## config.mk

```make
export PLATFORM = asap7
export DESIGN_NAME = scalar_wb_arbiter
export DESIGN_NICKNAME = d
export VERILOG_FILES = /design/src/rtl/scalar_wb_arbiter.sv
export SDC_FILE = /design/constraint.sdc
export NUM_CORES = 1
export LEC_CHECK = 0
export BUFFER_PORTS_ARGS = -buffer_cell BUFx2_ASAP7_75t_R
export CAP_MARGIN = 20
export CORE_ASPECT_RATIO = 0.75
export CORE_UTILIZATION = 35
export CORNER = TC
export CTS_BUF_LIST = BUFx4_ASAP7_75t_R
export CTS_CLUSTER_DIAMETER = 5
export DETAILED_ROUTE_END_ITERATION = 10
export SLEW_MARGIN = 15
export SYNTH_ARGS = -nofsm -noshare
export SYNTH_HDL_FRONTEND = slang
export SYNTH_SLANG_ARGS = --single-unit
```

## constraint.sdc

```tcl
# times in ps, capacitances in fF
create_clock -name clk -period 740 [get_ports clk]
set_input_delay 148 -clock clk [delete_from_list [all_inputs] [get_ports clk]]
set_output_delay 148 -clock clk [all_outputs]
set_load 3 [all_outputs]
```

## src/rtl/scalar_wb_arbiter.sv

```systemverilog
// Round-robin arbiter sharing the scalar register file write port between
// the ALU (port A) and the load unit (port B). Also keeps a per-register
// pending-write scoreboard that issue sets and commit clears, so decode can
// stall on RAW hazards.
module scalar_wb_arbiter #(
  parameter int NREGS = 15,
  parameter int AW    = 5,
  parameter int DW    = 32
) (
  input  logic          clk,
  input  logic          rst_n,
  input  logic          hold,
  input  logic          a_valid,
  output logic          a_ready,
  input  logic [AW-1:0] a_rd,
  input  logic [DW-1:0] a_data,
  input  logic          b_valid,
  output logic          b_ready,
  input  logic [AW-1:0] b_rd,
  input  logic [DW-1:0] b_data,
  input  logic          iss_valid,
  input  logic [AW-1:0] iss_rd,
  input  logic [AW-1:0] q_rs1,
  input  logic [AW-1:0] q_rs2,
  output logic          q_busy1,
  output logic          q_busy2,
  output logic          rf_we,
  output logic [AW-1:0] rf_rd,
  output logic [DW-1:0] rf_data
);

  typedef enum logic {
    SRC_A = 1'b0,
    SRC_B = 1'b1
  } src_e;

  localparam logic [AW-1:0] NREGS_L = AW'(NREGS);

  src_e             last_grant;
  src_e             last_grant_next;
  logic             grant_a;
  logic             grant_b;
  logic             a_in_range;
  logic             b_in_range;
  logic [NREGS-1:0] pending;
  logic [NREGS-1:0] pending_next;

  assign a_in_range = (a_rd < NREGS_L);
  assign b_in_range = (b_rd < NREGS_L);
  assign a_ready    = grant_a;
  assign b_ready    = grant_b;

  // Grant selection: a lone requester wins; on contention the source that
  // did not win last time gets the port. Nothing is granted under hold or reset.
  always_comb begin
    // NOTE: every always_comb output gets a default first so no path leaves it unassigned (no latch).
    grant_a         = 1'b0;
    grant_b         = 1'b0;
    last_grant_next = last_grant;
    if (rst_n && !hold) begin
      if (a_valid && (!b_valid || last_grant == SRC_B)) begin
        grant_a         = 1'b1;
        last_grant_next = SRC_A;
      end else if (b_valid) begin
        grant_b         = 1'b1;
        last_grant_next = SRC_B;
      end
    end
  end

  // Round-robin pointer; starts at B so A wins the first contention.
  always_ff @(posedge clk or negedge rst_n) begin
    if (!rst_n) begin
      // NOTE: sequential state uses non-blocking assignments so every flop samples pre-edge values.
      last_grant <= SRC_B;
    end else begin
      last_grant <= last_grant_next;
    end
  end

  // Registered write port: one-cycle pulse per in-range grant; rd/data hold otherwise.
  always_ff @(posedge clk or negedge rst_n) begin
    if (!rst_n) begin
      rf_we   <= 1'b0;
      rf_rd   <= '0;
      rf_data <= '0;
    end else begin
      rf_we <= 1'b0;
      if (grant_a && a_in_range) begin
        rf_we   <= 1'b1;
        rf_rd   <= a_rd;
        rf_data <= a_data;
      end else if (grant_b && b_in_range) begin
        rf_we   <= 1'b1;
        rf_rd   <= b_rd;
        rf_data <= b_data;
      end
    end
  end

  // Scoreboard next state: commit clears, issue sets, and set is applied last
  // so a new producer for the register being committed stays outstanding.
  always_comb begin
    pending_next = pending;
    for (int i = 0; i < NREGS; i++) begin
      if (rf_we && rf_rd == AW'(i)) pending_next[i] = 1'b0;
      if (iss_valid && iss_rd == AW'(i)) pending_next[i] = 1'b1;
    end
  end

  // Scoreboard register.
  always_ff @(posedge clk or negedge rst_n) begin
    if (!rst_n) begin
      // NOTE: this is a small flop vector, not a RAM, so resetting every bit is cheap and required.
      pending <= '0;
    end else begin
      pending <= pending_next;
    end
  end

  // Hazard queries read the current bits; out-of-range addresses are never busy.
  always_comb begin
    q_busy1 = 1'b0;
    q_busy2 = 1'b0;
    for (int i = 0; i < NREGS; i++) begin
      if (q_rs1 == AW'(i)) q_busy1 = pending[i];
      if (q_rs2 == AW'(i)) q_busy2 = pending[i];
    end
  end

endmodule

```

==> flow_summary.json, run 1 <==
{
  "cp-end-kind": "output port",
  "synthTopCellsByArea": "DFFASRHQNx1 46%, OA22x2 9.4%, OA21x2 7.5%",
  "dieHeight_um": 11.8,
  "synth-xor-area-share_pct": 0,
  "synth_top_area_share_pct": 45.7,
  "cts_hold_buf": 0,
  "grt_pass1_wl_um": 1790,
  "synthCells": 319,
  "rsz0062_at_grt": "no",
  "clkSinkCount": 54,
  "critPathRequiredTime_ps": 592,
  "routed_wl_um": 1110,
  "netlist_top_cells_count": "67 x INVx1, 54 x DFFASRHQNx1, 33 x OA21x2",
  "powerDensity_nw_per_um2": 4910,
  "tritoncts": "built",
  "cts-resized-gates": 0,
  "htree_levels": 2,
  "crit_type": "in -> out",
  "arrival_ps": 339,
  "cts.clk_slew.worst_paths_ps": 30,
  "grt_use_m4_pct": 3.69,
  "portBuffers": 136,
  "peakVddDrop_mv": 1.33,
  "grtUsageTotal_pct": 7.83,
  "die_w_um": 15.1,
  "worst_pin_slew_ps": 122,
  "antenna_left": 0,
  "final_nets": 596,
  "yosys.area.top_type": "DFFASRHQNx1",
  "grt_pass1_vias": 3820,
  "outcome": "finished clean",
  "rows": 35,
  "dr_total_vias": 3722,
  "wl_per_cell_um": 1.95,
  "cts_buffers": 5,
  "swShare_pct": 36.6,
  "area.growth.synth_to_final_pct": 30.6,
  "p_leak_nw": 40.9,
  "share_comb_of_total_power_pct": 39.6,
  "fin_crit_sh_pct": 65.8,
  "synth_comb_area_leader": "compound AO/OA/AOI/OAI gates",
  "drt_iter0_drc": 98,
  "ys_async_sr_fraction_pct": 100,
  "drcViolationCount": 0,
  "cts.path.max_buffers": 2,
  "dieArea_um2": 178,
  "fill_cells": 670,
  "synth_compound_area_share_pct": 30.0,
  "min_period_ps": 487,
  "m3_usage_pct": 13.8,
  "clockPowerShare_pct": 15.6,
  "core_region_area_um2": 123,
  "final_cells": 572,
  "finalHoldViolCount": 0,
  "synth_area_um2": 44.8,
  "clockRootBuffer": "BUFx4",
  "num_antenna_cells": 0,
  "timing.fmax_ghz": 2.05,
  "synth.most_common_cell": "INVx1",
  "ys_seq_area_share_pct": 45.7,
  "busiest_layer": "M2",
  "power.internal_uw": 182,
  "start_util_pct": 36.4,
  "synth_adder_area_share_pct": 0,
  "yosysUniqueCellTypes": 31,
  "setup.worst_path.start_class": "input port",
  "synth.ff_latch_count": 54,
  "insertion_delay_ps": 60,
  "drt-pass1-iter-count": 3,
  "avgSynthCellArea_um2": 0.140,
  "m2_usage_pct": 17.4,
  "drv_slew": 0,
  "setup_viol": 0,
  "slew_headroom_pct": 61.9,
  "drive_above_1_share_pct": 45.8,
  "crit_path_max_fanout": 11,
  "dpl.hpwl_um": 903,
  "p_seq_share_pct": 44.8,
  "grt_max_degree": 32,
  "post-cts-setup-buffer-count": 0,
  "gp_congestion": 0.573,
  "synthSimpleGateAreaFrac_pct": 14.2,
  "cap_viol_max_count": 0,
  "ioPinCount": 137,
  "ys_warn_count": 1,
  "tns_ps": 0,
  "ys.flop_type": "DFFASRHQNx1",
  "skew_ps": 4.19,
  "via_per_inst": 6.51,
  "dp.cells": 564,
  "hold_class": "reg -> reg",
  "p_sw_uw": 105,
  "overflow": 0
}
==> area by class of cell <==
class | instances | area, um2 | area share [%]
multi-input combinational | 181 | 19.8 | 33.8
clock inverter | 3 | 0.306 | 0.523
tie | 54 | 2.36 | 4.04
sequential | 54 | 20.5 | 35.0
timing repair buffer | 137 | 10.0 | 17.1
inverter | 68 | 3.02 | 5.16
tap | 70 | 2.04 | 3.49
clock buffer | 5 | 0.510 | 0.872
==> worst max-delay path: stages <==
cell and delay (ps):
BUFx2 29, INVx1 29, NAND2x1 12, OA211x2 37, OR3x1 29, AO32x1 30
BUFx2 24
==> cells in the final DEF (no fill, tap or decap), types with 2 or more instances in the layout <==
cell type	instances
BUFx2	136
INVx1	67
DFFASRHQNx1	54
TIEHIx1	54
OA21x2	33
OA22x2	29
AO21x1	18
NAND2x1	14
AO32x1	14
OR3x1	12
AND3x1	8
AND2x2	8
OA211x2	8
OR4x1	7
OAI21x1	7
AND4x1	6
NOR2x1	5
BUFx4	5
OAI22x1	3
INVx6	2
==> worst paths after layout <==
kind	to	slack (ps)	cells past startpoint	startpoint
setup / recovery	q_busy1	253	7	q_rs1[0]
hold / removal	pending[0]$_DFFE_PN0P_	57	1	pending[0]$_DFFE_PN0P_
setup reg to reg	rf_data[23]$_DFFE_PN0P_	421	6	last_grant$_DFFE_PN1P_
hold reg to reg	pending[0]$_DFFE_PN0P_	57	1	pending[0]$_DFFE_PN0P_
max in group asynchronous	last_grant$_DFFE_PN1P_	498	2	rst_n
min in group asynchronous	rf_data[17]$_DFFE_PN0P_	98	1	rst_n
==> registers in the layout, indices dropped and copies added, names as in the netlist <==
register	count
last_grant	1
rf_we	1
rf_rd	5
rf_data	32
pending	15
==> power groups by stage <==
| stage | Combinational (mW) | Sequential, mW | Clock, mW |
|---|---|---|---|
| 3_3_place_gp | 0.114 | 0.131 | 0 |
| 2_1_floorplan | 0.0815 | 0.127 | 0 |
| 3_5_place_dp | 0.114 | 0.131 | 0 |
| 4_1_cts | 0.115 | 0.128 | 0.0459 |
| 6_report | 0.114 | 0.128 | 0.0448 |
| 5_1_grt | 0.120 | 0.130 | 0.0482 |
==> logic make-up (layout without fill, tap and decap cells) <==
logic type / after synthesis / in the layout
other cells: 1 / 54
flops: 54 / 54
buf+inv: 83 / 213
compound gates: 115 / 115
simple gates: 66 / 66
==> per-stage QoR <==
step | setup slack, ps | power (mW) | hold WS, ps | area (um2) | utilization [%]
2_1_floorplan | 285 | 0.208 | 55.5 | 47.1 | -
3_3_place_gp | 256 | 0.245 | 58.3 | 57.7 | 46.9
3_5_place_dp | 254 | 0.245 | 57.9 | 57.7 | 46.9
4_1_cts | 253 | 0.289 | 56.6 | 58.5 | 47.6
5_1_grt | 246 | 0.298 | 56.8 | 58.5 | 47.6
6_report | 253 | 0.287 | 56.6 | 58.5 | 47.6
==> metal layers <==
layer	part of all wire, %	wire, um
M7	0	0
M3	42	462
M2	38	427
M6	0	0
M4	11	127
M5	8.5	95
No activity file was read; power rests on OpenSTA's default activity.
==> inputs of run 2 (changes only) <==
clock period = 470 ps   (was 740 ps; I/O delays follow)
==> run 2 against run 1 <==
  * Combinational power increased by 58%
  * Total power increased by 56%
  * Routed wire length increased by 0.45%
  * Global-route usage decreased by 0.10 points
  * Final cell count increased by 0.35%
  * Critical path depth decreased by 1
  * Via count increased by 0.19%
==> flow_summary.json, run 2 (synthesis gave the netlist of run 1 again) <==
{
  "routed_wl_um": 1120,
  "powerDensity_nw_per_um2": 7630,
  "portBuffers": 136,
  "tritoncts": "built",
  "overflow": 0,
  "whs_ps": 36.4,
  "cts.path.max_buffers": 2,
  "layout_commonest_cell": "BUFx2",
  "die_w_um": 15.1,
  "cts.clk_slew.worst_paths_ps": 30,
  "layout_common_cells": "136 x BUFx2, 67 x INVx1, 54 x DFFASRHQNx1, 54 x TIEHIx1, 33 x OA21x2",
  "dieArea_um2": 178,
  "hold_class": "in -> async",
  "start_util_pct": 36.4,
  "crit_type": "reg -> out",
  "ioPinCount": 137,
  "setup.worst_path.start_class": "flop",
  "cts_hold_buf": 0,
  "drt_iter0_drc": 116,
  "area.growth.synth_to_final_pct": 30.8,
  "fill_cells": 692,
  "antenna_left": 0,
  "gp_congestion": 0.572,
  "p_leak_nw": 41.1,
  "finalHoldViolCount": 0,
  "power.internal_uw": 285,
  "dieHeight_um": 11.8,
  "grtUsageTotal_pct": 7.73,
  "slew_headroom_pct": 59.9,
  "crit_slowest_cell": "DFFASRHQNx1",
  "swShare_pct": 36.3,
  "largest_reg_flops": 32,
  "drt-pass1-iter-count": 3,
  "arrival_ps": 291,
  "post-cts-setup-buffer-count": 0,
  "p_sw_uw": 162,
  "rsz0062_at_grt": "no",
  "crit_chain": "NAND2x1 > OA211x2 > OA21x2 > OR3x1 > AO32x1 > BUFx2",
  "grt_pass1_vias": 3711,
  "outcome": "finished clean",
  "tns_ps": 0,
  "via_per_inst": 6.50,
  "insertion_delay_ps": 59,
  "dpl.hpwl_um": 891,
  "clockRootBuffer": "BUFx4",
  "clkSinkCount": 54,
  "drcViolationCount": 0,
  "core_region_area_um2": 123,
  "setup_viol": 0,
  "peakVddDrop_mv": 1.71,
  "fin_crit_sh_pct": 82.0,
  "num_antenna_cells": 0,
  "top_regs": "rf_data (32), pending (15), rf_rd (5)",
  "top_register": "rf_data",
  "grt_max_degree": 43,
  "share_comb_of_total_power_pct": 40.2,
  "cap_viol_max_count": 0,
  "crit_path_max_fanout": 3,
  "dr_total_vias": 3729,
  "cts-resized-gates": 0,
  "final_nets": 598,
  "drv_slew": 0,
  "clockPowerShare_pct": 14.7,
  "rows": 35,
  "skew_ps": 3.57,
  "htree_levels": 2,
  "cp-end-kind": "output port",
  "critPathRequiredTime_ps": 376,
  "cts_buffers": 5,
  "drive_above_1_share_pct": 46.0,
  "grt_pass1_wl_um": 1730,
  "worst_pin_slew_ps": 128,
  "slowest_delay_ps": 76,
  "multi_input_area_um2": 19.8,
  "register_area_um2": 20.5,
  "min_period_ps": 385,
  "timing.fmax_ghz": 2.60,
  "p_seq_share_pct": 45.1,
  "wl_per_cell_um": 1.95
}
[run 2: final timing paths]
check | startpoint | slack (ps) | cells after the start | endpoint
min reg2reg | pending[0]$_DFFE_PN0P_ | 59 | 1 | pending[0]$_DFFE_PN0P_
max | pending[13]$_DFFE_PN0P_ | 85 | 6 | q_busy1
min in group clk | pending[0]$_DFFE_PN0P_ | 59 | 1 | pending[0]$_DFFE_PN0P_
max in group asynchronous | rst_n | 327 | 2 | rf_data[21]$_DFFE_PN0P_
min | rst_n | 36 | 1 | rf_rd[0]$_DFFE_PN0P_
max reg2reg | last_grant$_DFFE_PN1P_ | 201 | 6 | rf_data[23]$_DFFE_PN0P_
[run 2: through the flow]
step | cell area, um2 | util [%] | setup slack [ps] | total power, mW | cells
floorplan | 47.1 | - | 123 | 0.328 | 372
global placement | 57.9 | 47.1 | 93.9 | 0.386 | 566
detailed placement | 57.9 | 47.1 | 92.2 | 0.386 | 566
CTS | 58.6 | 47.6 | 84.5 | 0.450 | 574
global route | 58.6 | 47.6 | 76.2 | 0.463 | 574
finish | 58.6 | 47.6 | 84.7 | 0.447 | 574
[run 2: cell type report]
| type | instances | share of cell area, % |
|---|---|---|
| sequential | 54 | 34.9 |
| multi-input combinational | 181 | 33.8 |
| timing repair buffer | 139 | 17.4 |
| inverter | 68 | 5.15 |
| tie | 54 | 4.03 |
| tap | 70 | 3.48 |
| clock buffer | 5 | 0.871 |
| clock inverter | 3 | 0.348 |
[run 2: power by group through the flow]
stage	logic (mW)	registers [mW]	clock network, mW
6_report	0.180	0.202	0.0658
5_1_grt	0.189	0.204	0.0706
4_1_cts	0.181	0.202	0.0674
3_5_place_dp	0.180	0.206	0
3_3_place_gp	0.179	0.206	0
2_1_floorplan	0.128	0.199	0
[run 2: worst max-delay path, delay by kind of cell (launching register included)]
family,cells,cell delay (ps)
compound gates,3,91
flops,1,76
simple gates,2,41
buf+inv,1,24
[run 2: layer usage]
metal	vias to the layer above	wire length [um]	global-route usage, %
M1	1419	-	-
M2	1986	438	17.0
M3	232	467	13.6
M4	92	112	3.67
M5	0	99	4.35
M6	0	0	0
M7	-	0	0
==> inputs of run 3 (changes only) <==
clock period = 360 ps   (was 470 ps; I/O delays follow)
==> run 3 against run 2 <==
  * Final cell count grew 0.52%
  * Global-route usage shrank 0.075 points
  * Register-to-register slack lost 110 ps
  * Via count grew 0.40%
  * First-iteration DRC count shrank 6.0%
  * Total power grew 32%
  * Sequential cell count is the same
  * Highest routed layer unchanged
==> flow_summary.json, run 3 (synthesis gave the netlist of run 1 again) <==
{
  "grt_pass1_wl_um": 1750,
  "portBuffers": 136,
  "largest_reg_flops": 32,
  "cap_viol_max_count": 0,
  "cts_buffers": 5,
  "crit_chain": "BUFx3 > NAND2x1 > OA211x2 > OR3x1 > AO32x1 > BUFx3",
  "crit_path_max_fanout": 3,
  "layout_commonest_cell": "BUFx2",
  "outcome": "finished clean",
  "arrival_ps": 280,
  "cts.clk_slew.worst_paths_ps": 29,
  "tns_ps": 0,
  "skew_ps": 3.63,
  "critPathRequiredTime_ps": 288,
  "tritoncts": "built",
  "place_ws_ps": 25.5,
  "critPathTopFamily": "flip-flops",
  "hold_class": "in -> reg",
  "worst_pin_slew_ps": 160,
  "wl_m3_um": 448,
  "start_util_pct": 36.4,
  "insertion_delay_ps": 59,
  "dpl.hpwl_um": 887,
  "drive_above_1_share_pct": 46.4,
  "slew_headroom_pct": 50.0,
  "crit_buf_inv": 2,
  "setup.worst_path.start_class": "flop",
  "layout_common_cells": "134 x BUFx2, 67 x INVx1, 54 x DFFASRHQNx1, 54 x TIEHIx1, 33 x OA21x2",
  "overflow": 0,
  "cts_hold_buf": 0,
  "grtUsageTotal_pct": 7.66,
  "finalWorstSetupSlack_ps": 7.81,
  "m2_length_um": 423,
  "core_region_area_um2": 123,
  "num_antenna_cells": 0,
  "crit_type": "reg -> out",
  "area.growth.synth_to_final_pct": 31.5,
  "cts.path.max_buffers": 2,
  "finalHoldViolCount": 0,
  "die_w_um": 15.1,
  "timing.fmax_ghz": 2.84,
  "drt-pass1-iter-count": 4,
  "peakVddDrop_mv": 2.46,
  "htree_levels": 2,
  "min_from": "iss_rd[3]",
  "top_register": "rf_data",
  "min_period_ps": 352,
  "dieArea_um2": 178,
  "routed_wl_um": 1100,
  "dieHeight_um": 11.8,
  "via_per_inst": 6.49,
  "drv_slew": 0,
  "clkSinkCount": 54,
  "crit_slowest_cell": "DFFASRHQNx1",
  "dr_total_vias": 3744,
  "cp-end-kind": "output port",
  "p_leak_nw": 41.6,
  "cp_common_cell": "BUFx3",
  "slowest_delay_ps": 72,
  "grt_max_degree": 56,
  "gp_congestion": 0.564,
  "grt_pass1_vias": 3747,
  "wl_per_cell_um": 1.91,
  "drt_iter0_drc": 109,
  "crit_start": "pending[7]$_DFFE_PN0P_",
  "antenna_left": 0,
  "final_nets": 601,
  "timing.rr.start": "last_grant$_DFFE_PN1P_",
  "powerDensity_nw_per_um2": 9980,
  "setup_viol": 0,
  "clockRootBuffer": "BUFx4",
  "fin_crit_sh_pct": 97.8,
  "top_regs": "rf_data (32), pending (15), rf_rd (5)",
  "rows": 35,
  "drcViolationCount": 0,
  "ioPinCount": 137,
  "route.m4.wl_um": 125
}
run 3: report_power, final:
group          leakage, nW  internal [mW]  switching, mW
logic                 30.9          0.116          0.124
registers             9.95          0.231         0.0314
clock network        0.819         0.0317         0.0543
total                 41.6          0.379          0.209
run 3: path summary, 6_finish.rpt:
path / endpoint / slack (ps) / depth (start not counted)
max: q_busy1 / 8 / 6
min: pending[11]$_DFFE_PN0P_ / 40 / 2
max reg2reg: rf_data[21]$_DFFE_PN0P_ / 92 / 6
min reg2reg: pending[0]$_DFFE_PN0P_ / 58 / 1
max in group asynchronous: last_grant$_DFFE_PN1P_ / 230 / 2
min in group asynchronous: rf_data[13]$_DFFE_PN0P_ / 60 / 2
run 3: worst reg2reg max path, stage by stage, from the launching register on:
cell	delay, ps
DFFASRHQNx1	71
INVx1	19
NAND2x1	27
NAND3x2	29
AND2x4	37
INVx4	27
OA21x2	43
run 3: timing repair:
item                                    4_1_cts  5_1_grt
pin swaps                                     0        1
setup buffers                                 1        2
gates resized for setup                       0        2
endpoints found under the setup margin        1        2
run 3: area by class of cell:
cell class / instances / area, um2
Clock buffer: 6 / 0.612
Timing Repair Buffer: 142 / 10.5
Fill cell: 648 / 64.1
Sequential cell: 54 / 20.5
Tap cell: 70 / 2.04
Inverter: 68 / 3.02
Clock inverter: 2 / 0.117
Tie cell: 54 / 2.36
Multi-Input combinational cell: 181 / 19.8
run 3: per-layer routing:
layer | vias to the layer above | share of wire [%] | global-route usage, %
M1 | 1425 | - | -
M2 | 1967 | 38 | 17.0
M3 | 265 | 41 | 13.2
M4 | 87 | 11 | 3.63
M5 | 0 | 9.4 | 4.40
M6 | 0 | 0 | 0
M7 | - | 0 | 0
run 3: per-stage QoR:
stage          std cells  power (mW)  hold slack, ps  area, um2  utilization (%)
4_1_cts              575       0.588            38.9       58.7             47.7
3_5_place_dp         566       0.503            57.7       57.9             47.1
5_1_grt              577       0.609            37.7       58.9             47.9
3_3_place_gp         566       0.503            58.2       57.9             47.1
2_1_floorplan        372       0.428            45.3       47.1                -
6_report             577       0.588            40.1       58.9             47.9
